## src/rtl/tx_fifo.sv

```systemverilog
// tx_fifo: byte FIFO between host-side writes and a UART transmitter.
// Sticky Ovf/Udf error flags are built only when TX_FIFO_ERR_FLAGS_EN is defined.
module tx_fifo #(
   parameter int DEPTH    = 16,
   parameter int AFULL_TH = 12
) (
   input  logic                     Clk,
   input  logic                     RstB,
   input  logic                     WrEn,
   input  logic [7:0]               WrData,
   output logic                     WrFull,
   output logic                     WrAFull,
   input  logic                     RdEn,
   output logic [7:0]               RdData,
   output logic                     Empty,
   output logic [$clog2(DEPTH):0]   Count,
   input  logic                     ErrClr,
   output logic                     Ovf,
   output logic                     Udf
);

   localparam int AW = $clog2(DEPTH);
   localparam logic [AW:0] AFULL_LVL = (AW+1)'(AFULL_TH);

   logic [7:0]  mem_q [DEPTH];
   logic [AW:0] wr_ptr_q, wr_ptr_d;
   logic [AW:0] rd_ptr_q, rd_ptr_d;
   logic [AW:0] count_q, count_d;
   logic        empty_q, empty_d;
   logic        full_q, full_d;
   logic        afull_q, afull_d;
   logic [7:0]  rd_data_q, rd_data_d;
   logic        wr_acc, rd_acc;

   // Pointers carry a wrap bit: equal pointers mean empty, differing only in the wrap bit means full.
   always_comb begin
      wr_acc    = WrEn && !full_q;
      rd_acc    = RdEn && !empty_q;
      wr_ptr_d  = wr_ptr_q + {{AW{1'b0}}, wr_acc};
      rd_ptr_d  = rd_ptr_q + {{AW{1'b0}}, rd_acc};
      count_d   = wr_ptr_d - rd_ptr_d;
      empty_d   = (wr_ptr_d == rd_ptr_d);
      full_d    = (wr_ptr_d == {~rd_ptr_d[AW], rd_ptr_d[AW-1:0]});
      afull_d   = (count_d >= AFULL_LVL);
      rd_data_d = rd_acc ? mem_q[rd_ptr_q[AW-1:0]] : rd_data_q;
   end

   always_ff @(posedge Clk) begin
      if (RstB) begin
         wr_ptr_q  <= '0;
         rd_ptr_q  <= '0;
         count_q   <= '0;
         empty_q   <= 1'b1;
         full_q    <= 1'b0;
         afull_q   <= 1'b0;
         rd_data_q <= 8'h00;
      end else begin
         wr_ptr_q  <= wr_ptr_d;
         rd_ptr_q  <= rd_ptr_d;
         count_q   <= count_d;
         empty_q   <= empty_d;
         full_q    <= full_d;
         afull_q   <= afull_d;
         rd_data_q <= rd_data_d;
      end
   end

   // Storage has no reset so it maps onto a simple dual-port RAM.
   always_ff @(posedge Clk) begin
      if (wr_acc && !RstB) begin
         mem_q[wr_ptr_q[AW-1:0]] <= WrData;
      end
   end

   assign WrFull  = full_q;
   assign WrAFull = afull_q;
   assign Empty   = empty_q;
   assign Count   = count_q;
   assign RdData  = rd_data_q;

`ifdef TX_FIFO_ERR_FLAGS_EN
   logic ovf_q, ovf_d;
   logic udf_q, udf_d;

   // A new error event outranks a clear arriving in the same cycle.
   always_comb begin
      ovf_d = ovf_q;
      udf_d = udf_q;
      if (ErrClr) begin
         ovf_d = 1'b0;
         udf_d = 1'b0;
      end
      if (WrEn && full_q) begin
         ovf_d = 1'b1;
      end
      if (RdEn && empty_q) begin
         udf_d = 1'b1;
      end
   end

   always_ff @(posedge Clk) begin
      if (RstB) begin
         ovf_q <= 1'b0;
         udf_q <= 1'b0;
      end else begin
         ovf_q <= ovf_d;
         udf_q <= udf_d;
      end
   end

   assign Ovf = ovf_q;
   assign Udf = udf_q;
`else
   logic unused_err_clr;
   assign unused_err_clr = ErrClr;
   assign Ovf = 1'b0;
   assign Udf = 1'b0;
`endif

endmodule

```

## config.mk

```make
export PLATFORM = asap7
export DESIGN_NAME = tx_fifo
export DESIGN_NICKNAME = d
export VERILOG_FILES = /design/src/rtl/tx_fifo.sv
export SDC_FILE = /design/constraint.sdc
export NUM_CORES = 1
export LEC_CHECK = 0
export BUFFER_PORTS_ARGS = -buffer_cell BUFx2_ASAP7_75t_R
export CORE_AREA = 3 3 18.4 18.6
export CORNER = BC
export CTS_CLUSTER_DIAMETER = 25
export DETAILED_ROUTE_END_ITERATION = 16
export DIE_AREA = 0 0 21.4 21.6
export PLACE_DENSITY_LB_ADDON = 0.15
export SLEW_MARGIN = 20
export SYNTH_ARGS = -nofsm -noshare
export SYNTH_HDL_FRONTEND = slang
export SYNTH_SLANG_ARGS = --single-unit
```

## constraint.sdc

```tcl
# times in ps, capacitances in fF
create_clock -name Clk -period 305 [get_ports Clk]
set_clock_uncertainty 20 [all_clocks]
set_input_delay 30.5 -clock Clk [delete_from_list [all_inputs] [get_ports Clk]]
set_output_delay 30.5 -clock Clk [all_outputs]
set_load 5 [all_outputs]
```

==> summary.md, run 1 <==
| Metric | Value |
|---|---|
| Wire length per cell | 2.10 um |
| YS warnings | 1 |
| Die span in y | 21.6 um |
| RSZ-0062 raised after global routing | false |
| Input/output buffers | 27 |
| Largest net degree at the start of global routing | 66 |
| Sink Count | 154 |
| Setup slack on the worst flop-to-flop path | 36 ps |
| Synth top cells by count | DFFHQNx1 (154), NAND2x1 (154), INVx1 (86) |
| CP Capture Type | flip-flop |
| Gate Count Post-Synth | 850 |
| Post-detailed-route count of antenna-violating nets | 0 |
| Slew Limit Fails | 0 |
| Max VDD drop | 7.59 mV |
| Max Freq | 3710 MHz |
| Final setup TNS | 0 ps |
| Setup violations, final | 0 |
| Dpl hpwl | 1360 um |
| Clock Power Share | 34.8% |
| Global-route usage over all layers | 5.44% |
| Status | finished, final reports clean |
| Fin crit period | 269 ps |
| Gp weighted congestion | 0.561 |
| R2r worst-path depth | 6 |
| Switching share of power | 28.6% |
| Layout Nets | 873 |
| CP Launch Type | flip-flop |
| RR Endpoint | RdData[7]$_SDFFE_PP0P_ |
| PwrDens | 18600 mW/mm^2 |
| Max_cap viols | 0 |
| Internal power | 1530 uW |
| First-pass GRT wire length | 3240 um |
| Row Count | 56 |
| RR Startpoint | rd_ptr_q[1]$_SDFF_PP0_ |
| Largest area contributor in the netlist | DFFHQNx1 |
| Post-synthesis cell type count | 34 |
| Post-DP Area | 108 sq um |
| Chip Width | 21.4 um |
| Arrival time at the worst endpoint | 307 ps |
| Worst hold start | WrData[7] |
| Setup CP Type | reg2reg |
| Die area | 462 sq um |
| Asr flop ratio synth | 0% |
| Top cell type's share of synthesized area | 41.9% |
| Multi-input gate area | 52.6 sq um |
| Hold EP | mem_q[7][7]$_DFFE_PP_ |
| WL M2 | 894 um |
| Top area cells in the synthesized netlist | DFFHQNx1 (42%), NAND2x1 (13%), OA21x2 (7.6%) |
| Mapped Avg Cell Area | 0.126 sq um |
| Routed vias | 6909 |
| Final hold violation count | 0 |
| Total gr overflow | 0 |
| Initial Utilization | 46.2% |
| Initial DRC Count | 74 |
| Vias in the first global route | 6212 |
| Sequence of cells on the critical path | BUFx6f, OA211x2, OR3x1, AND3x1, OR3x1, AND3x1 |
| Clock Tree Buf Depth | 2 |
| CTS Buf Count | 17 |
| Crit-path max FO | 65 |
| Fin crit share | 88.3% |
| Clock Tree Root | BUFx4 |
| Vias per cell | 7.03 |
| Sequential share of power | 44.4% |
| Leak | 0.0775 uW |
| Filler instances | 1136 |
| Top_reg_cell synth | DFFHQNx1 |
| Max_slew headroom | 58.1% |
| Post-Syn Area | 107 sq um |
| Share of cells above drive strength 1 | 31.6% |
| DRC | 0 |
| Design Area, Final | 116 sq um |
| Area of the core | 232 sq um |
| CTS tree | built |
| Worst Tran Pin Value | 134 ps |
| DR WL M4 | 109 um |
| #FFs+latches synth | 154 |
| Clock-pin transition on the worst setup and hold timing paths | 15 ps |
| I/O pins | 31 |
| Sw power | 613 uW |
| # diodes | 0 |
| Combinational Power Share | 20.7% |
| Fin Hold WS | 0.427 ps |
| WHS Path Cells | 4 |
| CP max stage cell | DFFHQNx3 |
| H-tree level count | 4 |
| DRT Wirelength | 2070 um |
| Register area | 44.9 sq um |
| Register area share after synthesis | 41.9% |
| Worst path max stage delay | 56 ps |
| CP required | 343 ps |
| M3 wire len | 1010 um |
| Area Growth Syn to Fin | 8.09% |
| Clock latency on the worst-skew pair | 66 ps |
| Hold/Removal Path Class | in2reg |
| DR pass1 iterations | 4 |
-- area by class of cell --
| type | instances | share of cell area [%] |
|---|---|---|
| Timing Repair Buffer | 58 | 3.89 |
| Sequential cell | 154 | 38.8 |
| Tie cell | 2 | 0.0756 |
| Multi-Input combinational cell | 538 | 45.4 |
| Clock inverter | 14 | 2.37 |
| Clock buffer | 18 | 3.29 |
| Tap cell | 112 | 2.82 |
| Inverter | 87 | 3.31 |
-- per-stage QoR --
stage / setup slack [ps] / total power, uW / util, % / std cells
after floorplan: 34.7 / 1370 / - / 851
after global placement: 41.1 / 1420 / 46.5 / 931
after detailed placement: 37.9 / 1420 / 46.5 / 931
after CTS: 40.8 / 2160 / 49.9 / 983
after global routing: 33.5 / 2210 / 49.9 / 983
final: 35.7 / 2150 / 49.9 / 983
-- state kept, by name, indices dropped and copies added, names as in the netlist --
name / flops
Count: 5
Empty: 1
RdData: 8
WrAFull: 1
WrFull: 1
mem_q: 128
rd_ptr_q: 5
wr_ptr_q: 5
-- what timing repair did --
item,CTS,global route
resized for setup,0,0
endpoints found under the setup margin,0,0
setup buffers,0,0
hold buffers,20,0
hold endpoints to repair,138,0
-- layer usage --
metal,GRT usage [%],up-vias,share of wire [%]
M4,1.31,40,5.3
M5,1.38,0,2.5
M1,-,2779,-
M2,12.5,3826,43
M6,0,0,0
M3,11.1,264,49
M7,0,-,0
-- logic make-up (layout without fill, tap and decap cells) --
kind of cell / Yosys count / after routing / share of synthesized area (%)
compound gates: 204 / 204 / 20.2
xor+xnor: 15 / 15 / 2.29
fa+ha+maj: 2 / 2 / 0.381
buf+inv: 157 / 177 / 8.93
flops: 154 / 154 / 41.9
other cells: 1 / 2 / 0.0408
simple gates: 317 / 317 / 26.2
-- cell usage in the layout (no fill, tap or decap), types with 3 or more instances in the layout --
master / count
BUFx10: 16
DFFHQNx1: 153
AND3x1: 24
NOR2x1: 59
OR3x1: 50
BUFx3: 9
AND2x2: 14
INVx1: 86
XNOR2x2: 9
CKINVDCx5p33: 5
AO21x1: 52
OA21x2: 80
OA211x2: 64
INVx3: 5
XOR2x2: 3
OR2x2: 8
BUFx2: 47
NAND2x1: 154
-- power by group through the flow --
stage	clock [uW]	sequential (uW)	combinational (uW)
after floorplan	0	975	399
after detailed placement	0	982	440
final	748	954	445
after global routing	782	958	467
after CTS	757	955	448
after global placement	0	981	438
-- critical path, delay by kind of cell, from the launching register on --
family	cells	cell delay [ps]
AOI/OAI and AO/OA	1	46
and+or+nand+nor	4	74
buffers and inverters	1	29
DFF	1	56
-- worst max-delay path by stage --
| stage | end | cells past startpoint | slack, ps | startpoint |
|---|---|---|---|---|
| after floorplan | WrAFull$_SDFF_PP0_ | 10 | 35 | rd_ptr_q[0]$_SDFF_PP0_ |
| after global placement | WrAFull$_SDFF_PP0_ | 8 | 41 | wr_ptr_q[0]$_SDFF_PP0_ |
| after detailed placement | WrAFull$_SDFF_PP0_ | 8 | 38 | wr_ptr_q[0]$_SDFF_PP0_ |
| after CTS | WrAFull$_SDFF_PP0_ | 8 | 41 | wr_ptr_q[0]$_SDFF_PP0_ |
| after global routing | WrAFull$_SDFF_PP0_ | 8 | 33 | wr_ptr_q[0]$_SDFF_PP0_ |
| final | RdData[7]$_SDFFE_PP0P_ | 6 | 36 | rd_ptr_q[1]$_SDFF_PP0_ |
(Power assumes the default switching activity.)
==> inputs of run 2 (changes only) <==
CORE_AREA = 3 3 16.8 20.4   (was 3 3 18.4 18.6)
DIE_AREA = 0 0 19.8 23.4   (was 0 0 21.4 21.6)
==> run 2 against run 1 <==
  * Sequential share of layout area rose by 0.43 points
  * Non-clock buffer count rose by 6
  * Sequential power barely moved
  * Critical path depth rose by 2
  * Total power fell by 4.0%
  * Final cell count rose by 1.8%
  * Critical endpoint is now WrAFull$_SDFF_PP0_
==> summary.md, run 2 (synthesis gave the netlist of run 1 again) <==
| Metric | Value |
|---|---|
| CP Capture Type | flip-flop |
| Place WS | 38.8 ps (+0.971 ps) |
| Status | finished, final reports clean |
| Post-detailed-route count of antenna-violating nets | 0 (unchanged) |
| DR pass1 iterations | 4 (unchanged) |
| DRC | 0 (unchanged) |
| Clock Tree Root | BUFx4 |
| Hold-fix buffers, CTS | 26 (+30%) |
| Setup violations, final | 0 (unchanged) |
| Global-route usage over all layers | 5.54% (+0.11 points) |
| Internal power | 1510 uW (-1.7%) |
| Row Count | 63 (+13%) |
| Worst path max stage delay | 46 ps (-11 ps) |
| Final WS setup | 40.8 ps (+5.08 ps) |
| # diodes | 0 (unchanged) |
| Initial DRC Count | 127 (+72%) |
| Total gr overflow | 0 (unchanged) |
| Leak | 0.0769 uW (-0.87%) |
| CP required | 339 ps (-3 ps) |
| Share of cells above drive strength 1 | 31.9% (+0.31 points) |
| Layout Nets | 879 (+0.69%) |
| CTS Buf Count | 17 (unchanged) |
| First-pass GRT wire length | 3270 um (+0.99%) |
| CTS tree | built |
| Fin crit period | 264 ps (-5.08 ps) |
| RSZ-0062 raised after global routing | false |
| GR Util M4 | 1.73% (+0.42 points) |
| Max reg flops | 128 (unchanged) |
| Combinational Power Share | 22.1% (+1.4 points) |
| Most used routing layer | M2 |
| CP max stage cell | DFFHQNx1 |
| Clock Tree Buf Depth | 2 (unchanged) |
| Placed insts | 945 (+1.5%) |
| Area Growth Syn to Fin | 6.90% |
| PwrDens | 18000 mW/mm^2 (-2.9%) |
| Dpl hpwl | 1400 um (+3.0%) |
| Clock Power Share | 31.5% (-3.3 points) |
| Sw power | 554 uW (-9.7%) |
| Hold/Removal Path Class | in2reg |
| Initial Utilization | 45.7% (-0.46 points) |
| Slew Limit Fails | 0 (unchanged) |
| Input/output buffers | 27 (unchanged) |
| Chip Width | 19.8 um (-7.5%) |
| Sequence of cells on the critical path | INVx1, AND2x2, XNOR2x2, FAx1, AO21x1, AO32x1, AND4x1, AO211x2 |
| CP delay by family, top | compound AO/OA/AOI/OAI gates |
| Die span in y | 23.4 um (+8.3%) |
| Routed vias | 6927 (+0.26%) |
| M3 GRT Util | 11.0% (-0.096 points) |
| Max VDD drop | 6.41 mV (-16%) |
| Fin crit share | 86.6% (-1.7 points) |
| Final hold violation count | 0 (unchanged) |
| Crit-path max FO | 5 (-92%) |
| DRT Wirelength | 2150 um (+3.7%) |
| Sink Count | 154 (unchanged) |
| Final setup TNS | 0 ps (unchanged) |
| Switching share of power | 26.9% (-1.7 points) |
| Post-CTS Resized | 0 (unchanged) |
| Wire length per cell | 2.14 um (+1.9%) |
| Design Area, Final | 114 sq um (-1.1%) |
| M2 GRT Util | 12.7% (+0.18 points) |
| H-tree level count | 4 (unchanged) |
| Arrival time at the worst endpoint | 299 ps (-8 ps) |
| Post-DP Area | 108 sq um (+0.32%) |
| Vias per cell | 6.92 (-1.5%) |
| Clock-pin transition on the worst setup and hold timing paths | 13 ps (-2 ps) |
| Worst Tran Pin Value | 119 ps (-14.7 ps) |
| Gp weighted congestion | 0.564 (+0.52%) |
| Sequential share of power | 46.4% (+2.0 points) |
| Max_slew headroom | 62.7% (+4.6 points) |
| Clock latency on the worst-skew pair | 63 ps (-4 ps) |
| Finished Layout Cells | 1001 (+1.8%) |
| Die area | 463 sq um (+0.23%) |
| Max_cap viols | 0 (unchanged) |
| Max Freq | 3780 MHz (+1.9%) |
| Largest net degree at the start of global routing | 39 (-41%) |
| I/O pins | 31 (unchanged) |
| Post-CTS setup buffers | 0 (unchanged) |
| CP bufs+invs | 1 (unchanged) |
| Area of the core | 234 sq um (+1.0%) |
| Commonest non-fill, non-tap cells in the layout | NAND2x1 (154), DFFHQNx1 (153), INVx1 (86) |
| Vias in the first global route | 6181 (-0.50%) |
| Setup CP Type | reg2reg |
| CP Launch Type | flip-flop |
| Commonest non-fill, non-tap cell in the layout | NAND2x1 |
run 2: cell count changes in the layout (fill, tap and decap cells not counted), moves of 2 or more:
cell / change
INVx8: -2
CKINVDCx5p33: -5
INVx3: +3
INVx5: -2
BUFx4f: +4
BUFx2: +8
run 2: area by class of cell:
class	instances	area [sq um]
tap	126	3.67
clock buffer	23	3.98
sequential	154	44.9
multi-input combinational	538	52.6
timing repair buffer	64	4.88
fill	1189	120
inverter	87	3.83
clock inverter	7	0.510
tie	2	0.0875
run 2: per-stage QoR:
stage	power (uW)	hold WS [ps]	utilization [%]
floorplan	1370	14.1	-
global placement	1430	23.9	46.2
detailed placement	1430	23.9	46.2
CTS	2070	2.09	48.9
global route	2120	1.86	48.9
finish	2060	3.96	48.9
run 2: tightest hold or removal path, stage by stage:
cell    delay [ps]
BUFx2           11
BUFx2           12
BUFx2           23
OA21x2          21
run 2: final timing paths:
kind / start / end / slack, ps / cells after the start
setup reg to reg: wr_ptr_q[0]$_SDFF_PP0_ / WrAFull$_SDFF_PP0_ / 41 / 8
setup / recovery: wr_ptr_q[0]$_SDFF_PP0_ / WrAFull$_SDFF_PP0_ / 41 / 8
hold reg to reg: mem_q[10][0]$_DFFE_PP_ / mem_q[10][0]$_DFFE_PP_ / 25 / 2
hold / removal: WrData[7] / mem_q[10][7]$_DFFE_PP_ / 4 / 4
run 2: power groups by stage:
stage          sequential [uW]  combinational (uW)  clock (uW)
2_1_floorplan              975                 399           0
3_3_place_gp               981                 446           0
3_5_place_dp               982                 450           0
4_1_cts                    957                 461         657
5_1_grt                    960                 480         682
6_report                   956                 457         649
run 2: layer usage:
| metal | part of all wire, % | vias up | routed length [um] |
|---|---|---|---|
| M7 | 0 | - | 0 |
| M6 | 0 | 0 | 0 |
| M5 | 2.1 | 0 | 46 |
| M4 | 8.3 | 29 | 178 |
| M3 | 48 | 327 | 1040 |
| M2 | 41 | 3783 | 886 |
| M1 | - | 2788 | - |
==> inputs of run 3 (changes only) <==
CELL_PAD_IN_SITES_DETAIL_PLACEMENT = 0   (was not set)
CELL_PAD_IN_SITES_GLOBAL_PLACEMENT = 1   (was not set)
CTS_BUF_LIST = BUFx4_ASAP7_75t_R   (was not set)
==> run 3 against run 2 <==
  * Critical path depth decreased by 1
  * Utilization decreased by 0.51 points
  * Worst hold slack got worse by 0.86 ps
  * Fmax decreased by 2.7%
  * Sequential share of layout area increased by 0.40 points
  * Flip-flop and latch count unchanged
  * Combinational power decreased by 2%
  * Critical endpoint unchanged
  * Non-clock buffer count increased by 2
  * Total power decreased by 9.0%
  * Die area unchanged
==> summary.md, run 3 (synthesis gave the netlist of run 1 again) <==
| Metric | Value |
|---|---|
| Status | finished, final reports clean |
| Post-CTS Resized | 0 (unchanged) |
| Clock Tree Root | BUFx4 |
| Leak | 0.0756 uW (-1.7%) |
| Setup violations, final | 0 (unchanged) |
| CTS Buf Count | 17 (unchanged) |
| Worst path max stage delay | 52 ps (+6 ps) |
| Post-detailed-route count of antenna-violating nets | 0 (unchanged) |
| Total gr overflow | 0 (unchanged) |
| Clock latency on the worst-skew pair | 58 ps (-5 ps) |
| Chip Width | 19.8 um (unchanged) |
| DR pass1 iterations | 3 (-1) |
| Max_cap viols | 0 (unchanged) |
| R2r worst-path depth | 7 (-1) |
| DRT Wirelength | 2120 um (-1.3%) |
| Final setup TNS | 0 ps (unchanged) |
| Initial DRC Count | 138 (+8.7%) |
| Post-CTS setup buffers | 0 (unchanged) |
| Cell count along the critical path | 7 (-1) |
| CP required | 334 ps (-5 ps) |
| Max VDD drop | 4.85 mV (-24%) |
| Area of the core | 234 sq um (unchanged) |
| CP delay by family, top | simple AND/OR/NAND/NOR gates |
| Area Growth Syn to Fin | 5.79% |
| # diodes | 0 (unchanged) |
| Setup CP Type | reg2reg |
| RR Startpoint | rd_ptr_q[0]$_SDFF_PP0_ |
| Multi-input gate area | 52.6 sq um (unchanged) |
| WHS Path Cells | 4 (unchanged) |
| H-tree level count | 4 (unchanged) |
| I/O pins | 31 (unchanged) |
| Wire length per cell | 2.11 um (-1.7%) |
| Dpl hpwl | 1410 um (+0.67%) |
| Slew Limit Fails | 0 (unchanged) |
| Max_slew headroom | 62.5% (-0.12 points) |
| CTS tree | built |
| Crit-path max FO | 24 (+19) |
| CP Capture Type | flip-flop |
| First-pass GRT wire length | 3260 um (-0.12%) |
| Input/output buffers | 27 (unchanged) |
| CP Launch Type | flip-flop |
| Commonest non-fill, non-tap cell in the layout | NAND2x1 |
| Worst Tran Pin Value | 120 ps (+0.391 ps) |
| CP bufs+invs | 2 (+1) |
| Final hold violation count | 0 (unchanged) |
| Sequence of cells on the critical path | INVx3, BUFx3, AND5x2, OR2x2, FAx1, NOR2x1, AO211x2 |
| Arrival time at the worst endpoint | 301 ps (+2 ps) |
| Die area | 463 sq um (unchanged) |
| DRC | 0 (unchanged) |
| Sink Count | 154 (unchanged) |
| Global-route usage over all layers | 5.50% (-0.042 points) |
| Max Freq | 3680 MHz (-2.7%) |
| Register area | 44.9 sq um (about the same) |
| Clock Tree Buf Depth | 2 (unchanged) |
| Layout Nets | 881 (+0.23%) |
| Crit path launch | rd_ptr_q[0]$_SDFF_PP0_ |
| Commonest non-fill, non-tap cells in the layout | NAND2x1 (154), DFFHQNx1 (153), INVx1 (86) |
| Largest net degree at the start of global routing | 38 (-2.6%) |
| Gp weighted congestion | 0.543 (-3.8%) |
| CP max stage cell | DFFHQNx1 |
| Hold/Removal Path Class | in2reg |
| Max reg flops | 128 (unchanged) |
| Vias in the first global route | 6209 (+0.45%) |
| Routed vias | 6841 (-1.2%) |
| Fin crit share | 89.1% (+2.4 points) |
| Worst hold start | WrData[5] |
| Filler instances | 1203 (+1.2%) |
| Share of cells above drive strength 1 | 32.2% (+0.31 points) |
| Clock-pin transition on the worst setup and hold timing paths | 21 ps (+8 ps) |
| Row Count | 63 (unchanged) |
| Die span in y | 23.4 um (unchanged) |
| PwrDens | 16600 mW/mm^2 (-8.0%) |
| RSZ-0062 raised after global routing | false |
| Initial Utilization | 45.7% (unchanged) |
| Fin Hold WS | 3.10 ps (-0.864 ps) |
| Fin crit period | 272 ps (+7.42 ps) |
| Hold-fix buffers, CTS | 26 (unchanged) |
| Vias per cell | 6.81 (-1.6%) |
-- run 3: worst paths after layout --
path                                               end  slack, ps
worst min register to register  mem_q[10][4]$_DFFE_PP_         25
worst max register to register      WrAFull$_SDFF_PP0_         33
worst max-delay path                WrAFull$_SDFF_PP0_         33
worst min-delay path            mem_q[14][5]$_DFFE_PP_          3
-- run 3: worst register-to-register path: stages, from the launching register on --
cell	delay, ps
DFFHQNx1	52
INVx3	18
BUFx3	35
AND5x2	42
OR2x2	25
FAx1	36
NOR2x1	14
AO211x2	21
-- run 3: cell type report --
type / count / area share (%)
Clock buffer: 18 / 1.62
Clock inverter: 14 / 1.09
Inverter: 87 / 3.38
Multi-Input combinational cell: 538 / 46.4
Sequential cell: 154 / 39.7
Tap cell: 126 / 3.24
Tie cell: 2 / 0.0772
Timing Repair Buffer: 66 / 4.52
-- run 3: through the flow --
step                      util [%]  total power (uW)  instance area (sq um)  worst slack, ps  instances
after global placement        46.2              1420                    108             34.5        947
final                         48.4              1880                    113             33.4       1005
after detailed placement      46.2              1420                    108             33.9        947
after CTS                     48.4              1890                    113             36.9       1005
after global routing          48.4              1930                    113             24.7       1005
after floorplan                  -              1370                    107             34.7        851
-- run 3: report_power, final --
part / switching [uW] / internal (uW)
logic: 200 / 250
registers: 59.5 / 890
clock network: 307 / 170
-- run 3: routing by layer --
metal	wire length [um]	global-route usage [%]
M7	0	0
M6	0	0
M5	44	1.43
M4	117	1.49
M3	1040	11.0
M2	922	12.6
